<file path="config.mk">
export PLATFORM = ihp-sg13g2
export DESIGN_NAME = ram_fifo_ctrl
export DESIGN_NICKNAME = d
export VERILOG_FILES = /design/src/rtl/ram_fifo_ctrl.sv
export SDC_FILE = /design/constraint.sdc
export NUM_CORES = 1
export LEC_CHECK = 0
export BUFFER_PORTS_ARGS = -buffer_cell sg13g2_buf_4
export CORE_AREA = 18 18 81 84
export CTS_BUF_LIST = sg13g2_buf_4 sg13g2_buf_8 sg13g2_buf_16
export DETAILED_ROUTE_END_ITERATION = 7
export DIE_AREA = 0 0 99 102
export GPL_ROUTABILITY_DRIVEN = 0
export PLACE_DENSITY = 0.77
export SYNTH_ARGS = -nofsm -noshare
export SYNTH_HDL_FRONTEND = slang
export SYNTH_SLANG_ARGS = --single-unit
</file>
<file path="constraint.sdc">
create_clock -name clk -period 3.2 [get_ports clk]
set_clock_uncertainty 0.1 [all_clocks]
set_input_delay 0 -clock clk [delete_from_list [all_inputs] [get_ports clk]]
set_output_delay 0 -clock clk [all_outputs]
set_load 0.005 [all_outputs]
</file>
<file path="src/rtl/ram_fifo_ctrl.sv">
// ram_fifo_ctrl: synchronous FIFO controller in front of an 8x16 dual-port RAM.
// Keeps the write/read pointers and the occupancy count, and drives the RAM
// write port, read port and clear. It also returns popped words to the
// consumer with a one-cycle-latency valid strobe. The RAM read data is
// registered inside the RAM, so the word read at edge N is presented here in
// cycle N+1, which lines up with rd_valid_q.
module ram_fifo_ctrl #(
  parameter int DATA_WIDTH = 16,
  parameter int DATA_DEPTH = 8,
  parameter int DATA_ADDR  = 3
) (
  input  logic                  clk,
  input  logic                  clear,
  input  logic                  wr_en,
  input  logic [DATA_WIDTH-1:0] wr_data,
  input  logic                  rd_en,
  output logic [DATA_WIDTH-1:0] rd_data,
  output logic                  rd_valid,
  output logic                  full,
  output logic                  empty,
  output logic [DATA_ADDR:0]    count,
  output logic                  overflow,
  output logic                  underflow,
  output logic                  ram_clear,
  output logic                  ram_we,
  output logic [DATA_ADDR-1:0]  ram_wr_addr,
  output logic [DATA_WIDTH-1:0] ram_din,
  output logic                  ram_re,
  output logic [DATA_ADDR-1:0]  ram_rd_addr,
  input  logic [DATA_WIDTH-1:0] ram_dout
);

  // DATA_DEPTH is a power of two, so the pointers wrap naturally on overflow
  // of their DATA_ADDR bits.
  localparam logic [DATA_ADDR:0]   DEPTH_C   = (DATA_ADDR+1)'(DATA_DEPTH);
  localparam logic [DATA_ADDR:0]   CNT_ZERO  = {(DATA_ADDR+1){1'b0}};
  localparam logic [DATA_ADDR:0]   CNT_ONE   = {{DATA_ADDR{1'b0}}, 1'b1};
  localparam logic [DATA_ADDR-1:0] PTR_ZERO  = {DATA_ADDR{1'b0}};
  localparam logic [DATA_ADDR-1:0] PTR_ONE   = {{(DATA_ADDR-1){1'b0}}, 1'b1};
  localparam logic [DATA_WIDTH-1:0] DATA_ZERO = {DATA_WIDTH{1'b0}};

  logic [DATA_ADDR-1:0] wr_ptr_q, wr_ptr_d;
  logic [DATA_ADDR-1:0] rd_ptr_q, rd_ptr_d;
  logic [DATA_ADDR:0]   count_q, count_d;
  logic                 rd_valid_q, rd_valid_d;

  logic full_s;
  logic empty_s;
  logic push_ok_s;
  logic pop_ok_s;

  // Occupancy flags and request acceptance. A push at full is refused even
  // with a simultaneous pop, so the RAM never sees a read and a write to the
  // same address in one cycle; symmetrically a pop at empty is refused.
  always_comb begin
    full_s    = (count_q == DEPTH_C);
    empty_s   = (count_q == CNT_ZERO);
    push_ok_s = wr_en & ~full_s  & ~clear;
    pop_ok_s  = rd_en & ~empty_s & ~clear;
  end

  // Next-state for pointers, count and the read-valid strobe.
  always_comb begin
    wr_ptr_d   = wr_ptr_q;
    rd_ptr_d   = rd_ptr_q;
    count_d    = count_q;
    rd_valid_d = pop_ok_s;

    if (push_ok_s) begin
      wr_ptr_d = wr_ptr_q + PTR_ONE;
    end else begin
      wr_ptr_d = wr_ptr_q;
    end

    if (pop_ok_s) begin
      rd_ptr_d = rd_ptr_q + PTR_ONE;
    end else begin
      rd_ptr_d = rd_ptr_q;
    end

    case ({push_ok_s, pop_ok_s})
      2'b10:   count_d = count_q + CNT_ONE;
      2'b01:   count_d = count_q - CNT_ONE;
      default: count_d = count_q;
    endcase
  end

  // State registers; clear discards stored words and any in-flight pop.
  always_ff @(posedge clk) begin
    if (clear) begin
      wr_ptr_q   <= PTR_ZERO;
      rd_ptr_q   <= PTR_ZERO;
      count_q    <= CNT_ZERO;
      rd_valid_q <= 1'b0;
    end else begin
      wr_ptr_q   <= wr_ptr_d;
      rd_ptr_q   <= rd_ptr_d;
      count_q    <= count_d;
      rd_valid_q <= rd_valid_d;
    end
  end

  // RAM port drive, status outputs and consumer-side read data.
  always_comb begin
    ram_clear   = clear;
    ram_we      = push_ok_s;
    ram_wr_addr = wr_ptr_q;
    ram_din     = wr_data;
    ram_re      = pop_ok_s;
    ram_rd_addr = rd_ptr_q;

    full      = full_s;
    empty     = empty_s;
    count     = count_q;
    overflow  = wr_en & full_s  & ~clear;
    underflow = rd_en & empty_s & ~clear;

    rd_valid = rd_valid_q;
    if (rd_valid_q) begin
      rd_data = ram_dout;
    end else begin
      rd_data = DATA_ZERO;
    end
  end

endmodule

</file>
<file path="ihp-sg13g2_excerpts/config.mk">
# From ihp-sg13g2/config.mk (excerpt)
# A value set with ?= is a default, which the design's own settings replace.
export DONT_USE_CELLS += \
sg13g2_lgcp_1 \
sg13g2_sighold \
sg13g2_slgcp_1 \
sg13g2_dfrbp_2
export CORE_MARGIN ?= 17.5
export PLACE_DENSITY ?= 0.65
export MIN_ROUTING_LAYER    ?= Metal2
export MAX_ROUTING_LAYER    ?= Metal5
</file>
<file path="ihp-sg13g2_excerpts/tech.lef">
# From ihp-sg13g2/lef/sg13g2_tech.lef (excerpt)
LAYER Metal1
  TYPE ROUTING ;
  DIRECTION HORIZONTAL ;
  PITCH 0.42 ;
  WIDTH 0.16 ;
END Metal1
LAYER Metal2
  TYPE ROUTING ;
  DIRECTION VERTICAL ;
  PITCH 0.48 ;
  WIDTH 0.20 ;
END Metal2
LAYER Metal3
  TYPE ROUTING ;
  DIRECTION HORIZONTAL ;
  PITCH 0.42 ;
  WIDTH 0.20 ;
END Metal3
LAYER Metal4
  TYPE ROUTING ;
  DIRECTION VERTICAL ;
  PITCH 0.48 ;
  WIDTH 0.20 ;
END Metal4
LAYER Metal5
  TYPE ROUTING ;
  DIRECTION HORIZONTAL ;
  PITCH 0.42 ;
  WIDTH 0.20 ;
END Metal5
# From ihp-sg13g2/lef/sg13g2_stdcell.lef (excerpt)
SITE CoreSite
  CLASS CORE ;
  SIZE 0.48 BY 3.78 ;
END CoreSite
</file>
<file path="ihp-sg13g2_excerpts/setRC.tcl">
# From ihp-sg13g2/setRC.tcl (excerpt)
# Resistance in kohm and capacitance in pF, per um of wire. Final timing uses extracted values instead.
set_layer_rc -layer Metal2 -resistance 2.53519E-03 -capacitance 1.69121E-04
set_layer_rc -layer Metal3 -resistance 1.54329E-03 -capacitance 1.82832E-04
set_layer_rc -layer Metal4 -resistance 6.31424E-04 -capacitance 1.66454E-04
set_layer_rc -layer Metal5 -resistance 6.84051E-04 -capacitance 8.57431E-05
set_wire_rc -signal -resistance 2.07259E-03 -capacitance 1.73072E-04
set_wire_rc -clock -resistance 2.48603E-03 -capacitance 1.44812E-04
</file>
<file path="ihp-sg13g2_excerpts/cells.lib">
/* Parts of the Liberty data used for synthesis and timing (excerpt, values as in the source).
   Cells: for some kinds of gate, the type with the most instances after synthesis (run 1). It also
   covers part of the worst setup path after layout (run 1). Delay tables are given for some arcs of
   that path. Other cells, attributes and tables are omitted. */
/* ihp-sg13g2/lib/sg13g2_stdcell_typ_1p20V_25C.lib */
library (sg13g2_stdcell_typ_1p20V_25C) {
  delay_model : table_lookup;
  capacitive_load_unit (1,pf);
  leakage_power_unit : "1pW";
  time_unit : "1ns";
  voltage_unit : "1V";
  nom_temperature : 25;
  nom_voltage : 1.2;
  operating_conditions (sg13g2_stdcell_typ_1p20V_25C) {
    process : 1;
    temperature : 25;
    voltage : 1.2;
  }
  lu_table_template (TIMING_DELAY_7x7ds1) {
    variable_1 : input_net_transition;
    variable_2 : total_output_net_capacitance;
  }
  cell (sg13g2_and2_1) {
    area : 9.072;
    cell_leakage_power : 137.61;
    pin (X) {
      direction : "output";
      function : "(A*B)";
    }
    pin (A) {
      direction : "input";
      capacitance : 0.00254256;
    }
    pin (B) {
      direction : "input";
      capacitance : 0.00253612;
    }
  }
  cell (sg13g2_buf_1) {
    area : 7.2576;
    cell_leakage_power : 110.317;
    pin (X) {
      direction : "output";
      function : "A";
    }
    pin (A) {
      direction : "input";
      capacitance : 0.00226339;
    }
  }
  cell (sg13g2_dfrbpq_1) {
    area : 48.9888;
    cell_leakage_power : 510.516;
    pin (Q) {
      direction : "output";
      function : "IQ";
      timing () {
        related_pin : "CLK";
        timing_sense : non_unate;
        timing_type : rising_edge;
        cell_fall (TIMING_DELAY_7x7ds1) {
          index_1 ("0.0186, 0.0966, 0.174, 0.3294, 0.6408, 1.263, 2.5074");
          index_2 ("0.001, 0.0234, 0.039, 0.0648, 0.108, 0.18, 0.3");
          values ( \
            "0.154285, 0.209118, 0.243731, 0.300859, 0.396453, 0.555453, 0.820278", \
            "0.191894, 0.246853, 0.281603, 0.338701, 0.434144, 0.593605, 0.857955", \
            "0.217177, 0.272107, 0.306819, 0.363899, 0.459339, 0.618299, 0.883161", \
            "0.253708, 0.308658, 0.343414, 0.400468, 0.495945, 0.654813, 0.919667", \
            "0.304544, 0.359502, 0.394272, 0.451322, 0.546755, 0.705678, 0.97054", \
            "0.373717, 0.428682, 0.463415, 0.520528, 0.615938, 0.774976, 1.03977", \
            "0.460282, 0.51517, 0.549932, 0.607023, 0.702482, 0.861511, 1.12629" \
          );
        }
      }
    }
    pin (CLK) {
      direction : "input";
      capacitance : 0.00276968;
    }
    pin (D) {
      direction : "input";
      capacitance : 0.00141962;
    }
    pin (RESET_B) {
      direction : "input";
      capacitance : 0.00508666;
    }
    ff (IQ,IQN) {
      clear : "RESET_B'";
      clocked_on : "CLK";
      next_state : "D";
    }
  }
  cell (sg13g2_nor2_1) {
    area : 7.2576;
    cell_leakage_power : 82.9235;
    pin (Y) {
      direction : "output";
      function : "!(A+B)";
      timing () {
        related_pin : "B";
        timing_sense : negative_unate;
        timing_type : combinational;
        cell_rise (TIMING_DELAY_7x7ds1) {
          index_1 ("0.0186, 0.0966, 0.174, 0.3294, 0.6408, 1.263, 2.5074");
          index_2 ("0.001, 0.0234, 0.039, 0.0648, 0.108, 0.18, 0.3");
          values ( \
            "0.0354437, 0.167884, 0.257977, 0.406183, 0.654438, 1.06774, 1.75696", \
            "0.0583183, 0.203188, 0.293381, 0.442158, 0.690831, 1.10461, 1.79402", \
            "0.0706742, 0.236449, 0.327929, 0.476635, 0.725244, 1.14, 1.82824", \
            "0.0875366, 0.294866, 0.395804, 0.54924, 0.798443, 1.21217, 1.90141", \
            "0.110238, 0.382659, 0.507416, 0.682432, 0.944948, 1.36212, 2.05097", \
            "0.139966, 0.503209, 0.664244, 0.885028, 1.19355, 1.64636, 2.34522", \
            "0.178398, 0.659607, 0.878351, 1.16965, 1.5666, 2.11326, 2.89652" \
          );
        }
      }
    }
    pin (A) {
      direction : "input";
      capacitance : 0.00304068;
    }
    pin (B) {
      direction : "input";
      capacitance : 0.00291906;
    }
  }
}
</file>
# Word level (Yosys, flattened, before mapping)
# Index checks and enable logic that the tools add are counted.
[totals] regBits=11 in_bits=36 output_inout_bits=50 wordCells=26
[op_classes] addsub=4 n_eq_ne=3 muxes=2 bitwise_logic=11 reduce_logical=2
[ops] operator="2-to-1 mux 16 bit" n=1
[ops] operator="bitwise AND 1 bit" n=8
[ops] operator="case mux 4 bit (2 select lines)" n=1
[ops] operator="adder 3 x 1 -> 3 bit, second input constant" n=2
[ops] operator="adder 4 x 1 -> 4 bit, second input constant" n=1
[ops] operator="equality test 4 bit, second input constant" n=1
[ops] operator="logical NOT 4 bit" n=1
[ops] operator="subtractor 4 x 1 -> 4 bit, second input constant" n=1
[ops] operator="NOT 1 bit" n=3
[ops] operator="equality test 2 x 1 -> 1 bit, second input constant" n=1
[ops] operator="equality test 2 bit, second input constant" n=1
[ops] operator="nonzero test 2 bit" n=1

# Longest topological paths before layout
# Gate-level depths: netlist (run 1).
[depth] depth_word=6 mapped_depth=5 ltp_nobuf=5

# Least setup slack after synthesis (run 1)
# No wires, ideal clock.
[synth_path] path_type="register -> register" start="reg count_q[0] (netlist: count[0])" end="reg count_q[1] (netlist: count[1])" setup_time_ns=0.122 t_arrival_ns=0.867 required_time_ns=2.978 slack_ns=2.112 stages_incl_launch_ff=6 path_buffers=0 path_cell_list="dfrbpq_1 -> or4_2 -> inv_4 -> nor3_1 -> a22oi_1 -> mux2_1"
[synth_between] elab_chain_len=6 elab_cells_between_ends=14 classes_between="add/sub: 2; eq/ne: 3; mux: 1; bitwise: 6; reduce/logical: 2"
[synth_rtl] item="from (decl)" line_no="44" source="logic [DATA_ADDR:0] count_q, count_d;"
[synth_rtl] item="from (signal assigned)" line_no="98" source="count_q <= count_d;"
[synth_rtl] item="logical NOT 4 bit *" line_no="57" source="empty_s = (count_q == CNT_ZERO);"
[synth_rtl] item="named net empty" line_no="20" source="output logic empty,"
[synth_rtl] item="NOT 1 bit *" line_no="59" source="pop_ok_s = rd_en & ~empty_s & ~clear;"
[synth_rtl] item="bitwise AND 1 bit * (2 in a row)" line_no="59"
[synth_rtl] item="equality test 2 x 1 -> 1 bit / equality test 2 bit (equally long branches)" line_no="81" source="case ({push_ok_s, pop_ok_s})"
[synth_rtl] item="case mux 4 bit (2 select lines) / nonzero test 2 bit (equally long branches)"
# The timed path passes the listed nets; every way through them passes the cells marked *.
# A chain may end at the register's enable or synchronous reset.

# Worst setup path after layout (run 1)
[layout_path] start="reg count_q[0] (netlist: count[0])" end="reg count_q[0] (netlist: count[0])"
[layout_between] elab_chain_len=6 elab_cells_between_ends=14 classes_between="add/sub: 2; eq/ne: 3; mux: 1; bitwise: 6; reduce/logical: 2"
[layout_rtl] item="equality test 4 bit / logical NOT 4 bit (equally long branches)" line_no="56, 57"
[layout_rtl] item="NOT 1 bit (on tied branches)" line_no="58, 59"
[layout_rtl] item="bitwise AND 1 bit (on tied branches) (2 in a row)" line_no="58, 59"
[layout_rtl] item="equality test 2 x 1 -> 1 bit / equality test 2 bit (equally long branches)" line_no="81"
[layout_rtl] item="case mux 4 bit (2 select lines) / nonzero test 2 bit (equally long branches)"
# Several ways; a longest one is shown, not always the timed one.

# Cells and area after synthesis (run 1), for the excerpt's cell types
[synth_cell_usage] lib_cell="buf_1" n=19 area_um2=137.9
[synth_cell_usage] lib_cell="and2_1" n=17 area_um2=154.2
[synth_cell_usage] lib_cell="nor2_1" n=13 area_um2=94.3
[synth_cell_usage] lib_cell="dfrbpq_1" n=11 area_um2=538.9
[synth_cell_usage] lib_cell="types not in the excerpt (21)" n=41 area_um2=439.0
[synth_cell_usage] lib_cell="all cells" n=101 area_um2=1364.4

# Worst setup path after layout (run 1), arc by arc
# Loads are pin plus wire capacitance. Wire resistance can move a delay away from a plain table lookup.
[layout_path_start] path_type="register -> register" launch_clock_arrival_ns=0.1743
[layout_path_arcs] lib_cell="dfrbpq_1" pins="CLK->Q" edges="rise->fall" input_wire_delay_ns=0.0000 in_slew_ns=0.0482 fanout=2 output_load_pF=0.0078 arc_delay_ns=0.1853
[layout_path_arcs] lib_cell="buf_1" pins="A->X" edges="fall->fall" input_wire_delay_ns=0.0000 in_slew_ns=0.0330 fanout=8 output_load_pF=0.0323 arc_delay_ns=0.1339
[layout_path_arcs] lib_cell="or4_2" pins="A->X" edges="fall->fall" input_wire_delay_ns=0.0004 in_slew_ns=0.1054 fanout=4 output_load_pF=0.0237 arc_delay_ns=0.3122
[layout_path_arcs] lib_cell="inv_4" pins="A->Y" edges="fall->rise" input_wire_delay_ns=0.0001 in_slew_ns=0.0854 fanout=5 output_load_pF=0.0194 arc_delay_ns=0.0472
[layout_path_arcs] lib_cell="nor2_1" pins="A->Y" edges="rise->fall" input_wire_delay_ns=0.0001 in_slew_ns=0.0373 fanout=4 output_load_pF=0.0220 arc_delay_ns=0.0840
[layout_path_arcs] lib_cell="nor2_1" pins="B->Y" edges="fall->rise" input_wire_delay_ns=0.0002 in_slew_ns=0.0942 fanout=1 output_load_pF=0.0078 arc_delay_ns=0.1015
[layout_path_arcs] lib_cell="mux2_1" pins="A1->X" edges="rise->rise" input_wire_delay_ns=0.0001 in_slew_ns=0.0908 fanout=1 output_load_pF=0.0083 arc_delay_ns=0.1288
[layout_capture] t_arrival_ns=1.1683 required_time_ns=3.1554 slack_ns=1.9871

==> results, run 1 <==
- Measured along the x axis, the die boundary spans 99 um.
- The worst vdd rail ir drop is 3.78 mV.
- The worst hold path belongs to the class primary input to flip-flop.
- The number of nets in the layout is 208.
- The worst pin sits at a relative slew slack of 91.6%.
- The post-detailed-route DRC marker count is 0.
- 0 antenna diodes ended up in the layout.
- The worst min-delay path endpoint is count[3].
- The antenna violation net count after detailed routing is 0.
- The source-to-sink clock delay at the later pin of the worst-skew pair is 0.17 ns.
- The final period demand of the worst path is 1.21 ns.
- After clock tree synthesis, the clock-pin slew on the worst setup and hold paths is 0.05 ns.
- The core footprint is 0.00401 mm2.
- The worst setup path is of the flip-flop to flip-flop kind.
- The number of buffers added by the clock tree synthesis step is 3.
- Across the placement rows, the number of tap cells is 0.
- The most used flip-flop cell after synthesis is dfrbpq_1.
- The average via count per standard cell is 4.99.
- The dominant cell type by area after synthesis is dfrbpq_1.
- The detailed-route wire length is 4.88 mm.
- The first routing iteration left 70 violations.
- The library cell used most frequently in the layout, excluding fill and tap cells, is buf_4.
- With fillers left out, the area of the finished cells amounts to 0.00244 mm2.
- The number of antenna violations at the first check in global routing is 0.
- The row count is 17.
- Measured along the y axis, the die boundary spans 102 um.
- The post-synthesis to final-layout area growth is 78.9%.
- The number of global-route vias before repair is 830.
- For this design, the CTS-stage hold fixing added 18 buffers.
- The detailed-routed wire length on Metal4 is 114 um.
- The buffer count from post-CTS setup fixing is 0.
- The global-route congestion overflow total is 0.
- In this run the critical register-to-register path is launched from count[0].
- The register area share after synthesis is 39.5%.
- Across the run, the number of max-cap violations was 0.
- In the layout the commonest cells are 56 x buf_4, 18 x dlygate4sd3_1, 17 x and2_1, 13 x nor2_1.
- The setup TNS after final layout is 0 ns.
- STA classifies the critical path startpoint as a flip-flop.
- In this run the number of H-tree levels came out at 1.
- Entering global routing, the biggest net connects 9 pins.
- The transition time at the pin with the least slew margin is 0.211 ns.
- The wire-length estimate of the detail-placed layout is 3.37 mm.
- After synthesis, the netlist uses 25 different library cells.
- After detailed routing, the wire length on Metal2 is 2.24 mm.
- The deepest clock path buffer count is 2.
- The mean post-synth cell area is 13.5 um2.
- The area of the die is 0.0101 mm2.
- STA classifies the critical path endpoint as a flip-flop.
- Setup repair after global routing left no endpoint under its margin.
- The cell area that synthesis handed to floorplanning was 0.00136 mm2.
- The synthesized design contains 11 register bits.
- In this run the static leakage power is 127 nW.
- For this run, the top clock speed supported by timing is 824 MHz.
- The share of the clock period used by the worst path is 37.9%.
- The clock root buffer is buf_4.
- Dividing the detail-routed wire length by the instance count gives 28.6 um.
- For the worst setup path, the data required time is 3.16 ns.
- The number of sinks on the clock net is 11.
- The pre-antenna-repair detailed-routing pass consisted of 4 iterations.
- The sum of Metal3 wire segment lengths after detailed routing is 2.53 mm.
- Once the floorplan was initialized, standard cells occupied 34.0% of the core.
- The first global-routing pass estimated 7.04 mm of wire.
- The number of I/O port buffers is 53.
- The count of pins on the block boundary is 86.
- In this run the register-to-register setup slack is 1.99 ns.
- The number of hold violations in the final report is 0.
- Of all nets on the critical path, the largest fanout is 8.
- The overall routing resource usage is 6.57%.
- The total number of vias is 853.
- The hold path startpoint is wr_en.
- In this run the cell area measured after placement is 0.00210 mm2.
- The endpoint identified for the worst register-to-register timing path is count[0].
- By area the synthesized netlist is led by dfrbpq_1 39%, and2_1 11%, buf_1 10%, nor2_1 6.9%, mux2_1 5.3%.
- The length in cells of the worst reg-to-reg path is 6.
- The post-route netlist has 35.1% of its cells at a drive strength greater than 1.
- After technology mapping, the gate count stands at 101.
- The number of max-fanout violations in the final report is 0.
- The run finished with clean final reports.
- The max-slew violation count is 0.
- The setup violation total in the final timing report is 0.
- The area fraction of the dominant cell type after synthesis is 39.5%.
- The layout has 195 filler cells.
- The total power divided by cell area is 189 mW/mm2.
- The arrival time reported for the critical path endpoint is 1.17 ns.
- For this run, the number of Yosys warnings is 1.
- The count of cells along the worst hold path is 5.
- The CTS tree is built.
- The number of resized instances in the post-cts repair step is 0.
[metal layers]
metal | global-route usage [%] | vias up | share of wire (%)
Metal5 | 0 | - | 0
Metal4 | 0 | 0 | 2.3
Metal3 | 10.7 | 23 | 52
Metal2 | 16.1 | 381 | 46
Metal1 | - | 449 | -
[flip-flops by register name, indices dropped and copies added (netlist names)]
| name | flops |
|---|---|
| rd_valid | 1 |
| ram_wr_addr | 3 |
| ram_rd_addr | 3 |
| count | 4 |
[per-stage QoR]
step	util (%)	worst slack, ns	hold slack (ns)	power (mW)	cells
floorplan	-	2.11	-0.0465	0.295	111
global placement	52.3	2.02	-0.100	0.376	149
detailed placement	52.3	2.01	-0.100	0.380	149
CTS	60.9	1.99	0.0544	0.462	171
global route	60.9	1.89	0.102	0.487	171
finish	60.9	1.99	0.0499	0.462	171
[Yosys cell counts, types with 2 or more instances]
master and n:
buf_1 19, and2_1 17, nor2_1 13, dfrbpq_1 11, inv_1 4, mux2_1 4
a21oi_1 3, nand2_1 3, nor3_1 3, xnor2_1 3, nand2b_1 2, nand3_1 2
nand3b_1 2, nor2b_1 2, nor4_1 2, o21ai_1 2
[critical path: stages, from the launching register on]
cell and delay (ns):
dfrbpq_1 0.19, buf_1 0.13, or4_2 0.31, inv_4 0.05, nor2_1 0.08, nor2_1 0.10, mux2_1 0.13
[cells by family after synthesis]
group	synth area share, %
xor gates and xnor gates	4.26
other	0.532
muxes	5.32
DFF	39.5
and+or+nand+nor	32.2
buffers and inverters	13.0
AOI/OAI and AO/OA	5.18
[where the power goes]
group | internal, mW | total (mW) | switching (mW)
Clock | 0.0355 | 0.0680 | 0.0325
Combinational | 0.103 | 0.173 | 0.0699
Sequential | 0.209 | 0.221 | 0.0121
Total | 0.347 | 0.462 | 0.114
[cell type report]
cell class | count | area [um2] | share of cell area, %
Timing Repair Buffer | 75 | 1090 | 44.8
Multi-Input combinational cell | 64 | 640 | 26.2
Sequential cell | 11 | 539 | 22.1
Tie cell | 11 | 79.8 | 3.27
Clock buffer | 3 | 43.5 | 1.78
Inverter | 6 | 39.9 | 1.64
Clock inverter | 1 | 5.44 | 0.223
[worst max path at each step]
stage	start	end	slack (ns)	cells past startpoint
after floorplan	count[0]	count[1]	2.11	5
after global placement	count[0]	count[1]	2.02	6
after detailed placement	count[0]	count[1]	2.01	6
after CTS	count[0]	count[0]	1.99	6
after global routing	count[0]	count[0]	1.89	6
final	count[0]	count[0]	1.99	6
(Power assumes the default switching activity.)
==> run 2, diff against run 1 <==
- clock period: 3.2 -> 1.2 ns (I/O delays scaled with it)
==> results, run 2 (synthesis results as in run 1) <==
- The minimum setup slack in the final design is 0.107 ns (-1.88 ns).
- The most common cell after layout, fill and taps aside is buf_4.
- The beginning of the critical path is count[0].
- The number of antenna violations at the first check in global routing came to 0 (unchanged).
- The combinational share of power was 37.8% (+0.3 points).
- The H-tree depth reported by CTS is 1 (unchanged).
- The switching power of the nets is 0.300 mW (+160%).
- Relative to the synthesized area, the layout overhead comes to 79.3%.
- The initial core utilization is 34.0% (unchanged).
- The cell-internal power is 0.928 mW (+170%).
- In this run the top signal layer used is Metal3.
- The Metal2 routed wirelength after detailed routing was 2.17 mm (-3.0%).
- The global-route congestion overflow total came to 0 (unchanged).
- The setup TNS after final layout is 0 ns (unchanged).
- The deepest clock path buffer count was 2 (unchanged).
- The half-perimeter wire length after detailed placement came to 3.41 mm (+1.3%).
- The length in cells of the worst reg-to-reg path is 5 (-1).
- The number of max-fanout violations in the final report came to 0 (unchanged).
- The wire length of the first global-routing pass came to 6.72 mm (-4.6%).
- The number of flip-flops under the largest register name is 4 (unchanged).
- The register-to-register setup slack is 0.11 ns (-1.88 ns).
- The final design area excluding fillers was 0.00245 mm2 (+0.22%).
- The max-slew violation count is 0 (unchanged).
- The capturing element type of the critical path is a flip-flop.
- The critical path in this run is classified as flip-flop to flip-flop.
- The overall routing resource usage is 6.17% (-0.40 points).
- The buffer count from post-CTS setup fixing is 0 (unchanged).
- The diode insertion count for antenna repair is 0 (unchanged).
- The number of global-route vias before repair is 830 (unchanged).
- The height of the chip is 102 um (unchanged).
- The sum of Metal3 wire segment lengths after detailed routing is 2.48 mm (-2.0%).
- The count of routing violations after the opening detailed-route iteration is 68 (-2.9%).
- The width of the die came to 99 um (unchanged).
- The final core area utilization is 61.0% (+0.14 points).
- The remaining max-slew budget at the tightest pin is 91.5% (about the same).
- The average via count per standard cell is 4.69 (-6.0%).
- The CTS tree is built.
- The timing-limited maximum frequency came to 915 MHz (+11%).
- The count of pins on the block boundary is 86 (unchanged).
- The sequential fraction of design power is 47.8% (about the same).
- The beginning of the worst register-to-register path is count[0].
- The largest net degree at the start of global routing came to 9 (unchanged).
- The antenna violation net count after detailed routing is 0 (unchanged).
- The library cells used most frequently in the layout, excluding fill and tap cells, are 56 x buf_4, 17 x and2_1, 17 x dlygate4sd3_1, 13 x nor2_1.
- The cell leakage power is 124 nW (-1.9%).
- The total power divided by cell area is 502 mW/mm2 (+170%).
- The detailed-routed wire length on Metal4 is 0 um (-100%).
- The area of the die is 0.0101 mm2 (unchanged).
- The average wire length per cell after detail routing was 26.9 um (-5.8%).
- The worst endpoint required time came to 1.16 ns (-2.00 ns).
- The number of buffers added by the clock tree synthesis step is 3 (unchanged).
- The detailed-route wire length is 4.65 mm (-4.7%).
- CTS placed an instance of buf_4 at the clock tree root.
- The count of max-cap constraint violations was 0 (unchanged).
- The flow ran to the end, and the final reports show no timing, DRC or antenna violations.
- The total number of vias was 811 (-4.9%).
- The number of sinks on the clock net is 11 (unchanged).
- The post-detailed-route DRC marker count came to 0 (unchanged).
- The count of cells along the worst hold path is 3 (-2).
- The core footprint was 0.00401 mm2 (unchanged).
- The highest net fanout along the worst path is 5 (-3).
- The share of final-layout standard cells stronger than drive strength 1 is 34.7% (-0.41 points).
- The instance area after placement came to 0.00212 mm2 (+1.0%).
- The first-pass iteration count of the detailed router was 3 (-1).
- The worst vdd rail ir drop is 3.69 mV (-2.5%).
- The worst-case hold slack was 0.0121 ns (-0.0378 ns).
- The source-to-sink clock delay at the later pin of the worst-skew pair is 0.17 ns (about the same).
- Setup repair after global routing left no endpoint under its margin.
- The number of nets in the layout came to 210 (+0.96%).
- The final period demand of the worst path came to 1.09 ns (-0.119 ns).
- The number of hold violations in the final report came to 0 (unchanged).
- The number of tapcells is 0 (unchanged).
- The share of the clock period used by the worst path came to 91.1% (+53 points).
- The clock transition at the registers of the reported paths was 0.05 ns (about the same).
- The critical path launch point type is a flip-flop.
- The row count is 17 (unchanged).
- The proportion of total power due to net switching is 24.5% (-0.30 points).
- The transition time at the pin with the least slew margin is 0.213 ns (+0.00227 ns).
- The setup violation total in the final timing report was 0 (unchanged).
- The number of I/O port buffers is 53 (unchanged).
- The post-placement worst setup slack is 0.123 ns (-1.89 ns).
- The worst hold path begins at clear.
- The classification of the worst-slack hold path is primary input to flip-flop.
- The arrival time reported for the critical path endpoint is 1.05 ns (-0.12 ns).
- The part of the total power dissipated in the clock network is 14.3% (-0.4 points).
run 2: per-layer routing:
layer	vias to the layer above	GRT usage, %
Metal1	451	-
Metal2	360	14.8
Metal3	0	10.3
Metal4	0	0
Metal5	-	0
run 2: layout make-up:
class | instances | area, um2
clock inverter | 1 | 5.44
multi-input combinational | 64 | 640
clock buffer | 3 | 43.5
timing repair buffer | 77 | 1100
tie | 11 | 79.8
fill | 205 | 1560
sequential | 11 | 539
inverter | 6 | 39.9
run 2: timing repair:
item | in CTS | in global routing
hold buffers | 17 | 0
gates resized for setup | 0 | 0
endpoints found under the setup margin | 0 | 0
hold endpoints to repair | 18 | 0
run 2: worst paths after layout:
check | to
worst max-delay path | count[1]
worst min-delay path | rd_valid
worst max register to register | count[1]
worst min register to register | ram_rd_addr[2]
run 2: power by group through the flow:
stage,registers [mW],logic (mW),clock network [mW]
2_1_floorplan,0.601,0.187,0
3_3_place_gp,0.591,0.421,0
3_5_place_dp,0.595,0.427,0
4_1_cts,0.588,0.468,0.182
5_1_grt,0.594,0.505,0.199
6_report,0.588,0.465,0.176
run 2: through the flow:
| step | std cells | power, mW |
|---|---|---|
| CTS | 173 | 1.24 |
| floorplan | 111 | 0.788 |
| detailed placement | 152 | 1.02 |
| finish | 173 | 1.23 |
| global route | 173 | 1.30 |
| global placement | 152 | 1.01 |
run 2: critical path, cell delays in order, from the launching register on:
cell      delay, ns
dfrbpq_1       0.20
or4_2          0.30
inv_4          0.05
nor3_1         0.04
a22oi_1        0.10
mux2_1         0.18
==> run 3, diff against run 2 <==
- BUFFER_PORTS_ARGS: -buffer_cell sg13g2_buf_4 -> not set
- DONT_BUFFER_PORTS: not set -> 1
- PLACE_DENSITY: 0.77 -> 0.52
==> results, run 3 (synthesis results as in run 1) <==
- The flow ran to the end, and the final reports show no timing, DRC or antenna violations.
- The post-detailed-route DRC marker count came to 0 (unchanged).
- The arrival time reported for the critical path endpoint came to 1.07 ns (+0.02 ns).
- The Metal2 routed wirelength after detailed routing was 2.17 mm (-0.18%).
- The clock root buffer is buf_4.
- The proportion of total power due to net switching came to 24.8% (+0.39 points).
- In the layout the commonest cells are 37 x dlygate4sd3_1, 17 x and2_1, 13 x nor2_1, 11 x dfrbpq_1, 11 x tiehi.
- The final period demand of the worst path is 1.12 ns (+0.0239 ns).
- The number of I/O port buffers is 0 (-100%).
- The post-placement worst setup slack is 0.0968 ns (-0.0262 ns).
- The total number of vias is 756 (-6.8%).
- The average wire length per cell after detail routing is 31.8 um (+18%).
- The number of buffers added by the clock tree synthesis step is 3 (unchanged).
- The instance area after placement came to 0.00134 mm2 (-37%).
- The remaining max-slew budget at the tightest pin is 91.1% (-0.38 points).
- The post-synthesis to final-layout area growth is 47.3%.
- The max-slew violation count is 0 (unchanged).
- The minimum setup slack in the final design came to 0.0826 ns (-0.0239 ns).
- The setup path with the least slack is of type flip-flop to flip-flop.
- The register-to-register setup slack is 0.08 ns (-0.02 ns).
- Setup repair after global routing left no endpoint under its margin.
- The worst vdd rail ir drop came to 5.30 mV (+44%).
- The area of the die was 0.0101 mm2 (unchanged).
- The beginning of the worst register-to-register path is count[0].
- The length in cells of the worst reg-to-reg path is 5 (unchanged).
- The core footprint came to 0.00401 mm2 (unchanged).
- The detailed-route wire length came to 4.45 mm (-4.3%).
- The timing-limited maximum frequency is 895 MHz (-2.1%).
- The largest net degree at the start of global routing is 13 (+4).
- The first-pass iteration count of the detailed router is 4 (+1).
- The overall routing resource usage is 5.87% (-0.30 points).
- The share of final-layout standard cells stronger than drive strength 1 is 5.71% (-29 points).
- The global-route congestion overflow total came to 0 (unchanged).
- The setup TNS after final layout is 0 ns (unchanged).
- The worst register-to-register path ends at count[2].
- The combinational share of power is 29.4% (-8.4 points).
- The count of routing violations after the opening detailed-route iteration is 46 (-32%).
- The sum of Metal3 wire segment lengths after detailed routing is 2.07 mm (-17%).
- The count of pins on the block boundary was 86 (unchanged).
- The classification of the worst-slack hold path is primary input to flip-flop.
- The final design area excluding fillers is 0.00201 mm2 (-18%).
- The share of the clock period used by the worst path came to 93.1% (+2.0 points).
- The worst setup path endpoint is count[2].
- The number of global-route vias before repair came to 722 (-13%).
- The half-perimeter wire length after detailed placement is 2.78 mm (-19%).
- The largest incremental delay on the critical path was 0.30 ns (about the same).
- The cell-internal power is 0.823 mW (-11%).
- The clock transition at the registers of the reported paths came to 0.04 ns (about the same).
- The number of hold violations in the final report came to 0 (unchanged).
- The highest routed metal layer is Metal4.
- The total power divided by cell area was 545 mW/mm2 (+8.5%).
- The cell leakage power was 139 nW (+12%).
- The worst-case hold slack is 0.0122 ns (+0.000100 ns).
- The buffer count from post-CTS setup fixing is 0 (unchanged).
- The source-to-sink clock delay at the later pin of the worst-skew pair is 0.17 ns (about the same).
- The transition time at the pin with the least slew margin came to 0.223 ns (+0.00948 ns).
- The detailed-routed wire length on Metal4 is 223 um (+223 um).
- The initial core utilization came to 34.0% (unchanged).
- The average via count per standard cell is 5.40 (+15%).
- The setup violation total in the final timing report is 0 (unchanged).
- The deepest clock path buffer count is 2 (unchanged).
- The most critical setup path has its startpoint at count[0].
- The row count is 17 (unchanged).
- The number of flip-flops under the largest register name is 4 (unchanged).
- The diode insertion count for antenna repair is 0 (unchanged).
- The part of the total power dissipated in the clock network came to 16.2% (+1.9 points).
- The switching power of the nets is 0.272 mW (-9.4%).
- The number of sinks on the clock net is 11 (unchanged).
- The critical path launch point type is a flip-flop.
- The highest net fanout along the worst path is 6 (+1).
- The sequential fraction of design power was 54.4% (+6.6 points).
- The critical path goes through or4_2 -> inv_4 -> nor4_1 -> a21oi_1 -> mux2_1.
- The number of nets in the layout is 177 (-16%).
- The width of the die is 99 um (unchanged).
- The count of max-cap constraint violations is 0 (unchanged).
- The H-tree depth reported by CTS is 1 (unchanged).
- The number of tapcells was 0 (unchanged).
- The capturing element type of the critical path is a flip-flop.
- The standard cell with the maximum stage delay on the critical path is or4_2.
- The worst endpoint required time is 1.16 ns (about the same).
- The wire length of the first global-routing pass is 6.31 mm (-6.1%).
- TritonCTS built the clock tree.
- The antenna violation net count after detailed routing was 0 (unchanged).
- The height of the chip is 102 um (unchanged).
- The number of antenna violations at the first check in global routing came to 0 (unchanged).
- The total of fill cells in the finished design is 234 (+14%).
- The number of max-fanout violations in the final report is 0 (unchanged).
- The most common cell after layout, fill and taps aside is dlygate4sd3_1.
-- run 3: how the worst min path moves through the flow --
stage,slack [ns],to,cells after the start,start
floorplan,-0.05,ram_clear,1,clear
global placement,-0.1,ram_din[0],0,wr_data[0]
detailed placement,-0.1,ram_din[0],0,wr_data[0]
CTS,0.02,count[1],3,wr_en
global route,0.04,count[1],3,wr_en
finish,0.01,count[3],4,clear
-- run 3: repair_timing --
action | CTS | global route
hold endpoints to repair | 44 | 0
resized for setup | 0 | 1
hold buffers | 37 | 0
setup endpoints to repair | 0 | 1
-- run 3: metrics by stage --
| step | utilization (%) | cells | total power [mW] |
|---|---|---|---|
| 5_1_grt | 50.1 | 140 | 1.17 |
| 3_3_place_gp | 33.3 | 97 | 0.835 |
| 4_1_cts | 49.6 | 138 | 1.10 |
| 6_report | 50.1 | 140 | 1.10 |
| 2_1_floorplan | - | 111 | 0.788 |
| 3_5_place_dp | 33.3 | 97 | 0.839 |
-- run 3: critical path, delay by kind of cell (launching register included) --
family                 cells  cell delay, ns
AOI/OAI and AO/OA          1            0.10
buffers and inverters      1            0.05
DFF                        1            0.22
muxes                      1            0.18
and+or+nand+nor            2            0.35
-- run 3: power groups by stage --
stage | registers [mW] | logic (mW) | clock network, mW
6_report | 0.596 | 0.322 | 0.177
5_1_grt | 0.601 | 0.362 | 0.203
4_1_cts | 0.596 | 0.322 | 0.185
3_5_place_dp | 0.603 | 0.236 | 0
3_3_place_gp | 0.601 | 0.234 | 0
2_1_floorplan | 0.601 | 0.187 | 0
-- run 3: metal layers --
metal	up-vias	track usage [%]
Metal1	388	-
Metal2	346	14.9
Metal3	22	9.14
Metal4	0	0
Metal5	-	0
-- run 3: area by class of cell --
| cell class | instances | area, um2 | area share (%) |
|---|---|---|---|
| clock buffer | 3 | 43.5 | 2.17 |
| sequential | 11 | 539 | 26.8 |
| tie | 11 | 79.8 | 3.97 |
| multi-input combinational | 64 | 648 | 32.2 |
| clock inverter | 1 | 5.44 | 0.271 |
| timing repair buffer | 44 | 655 | 32.6 |
| inverter | 6 | 39.9 | 1.99 |
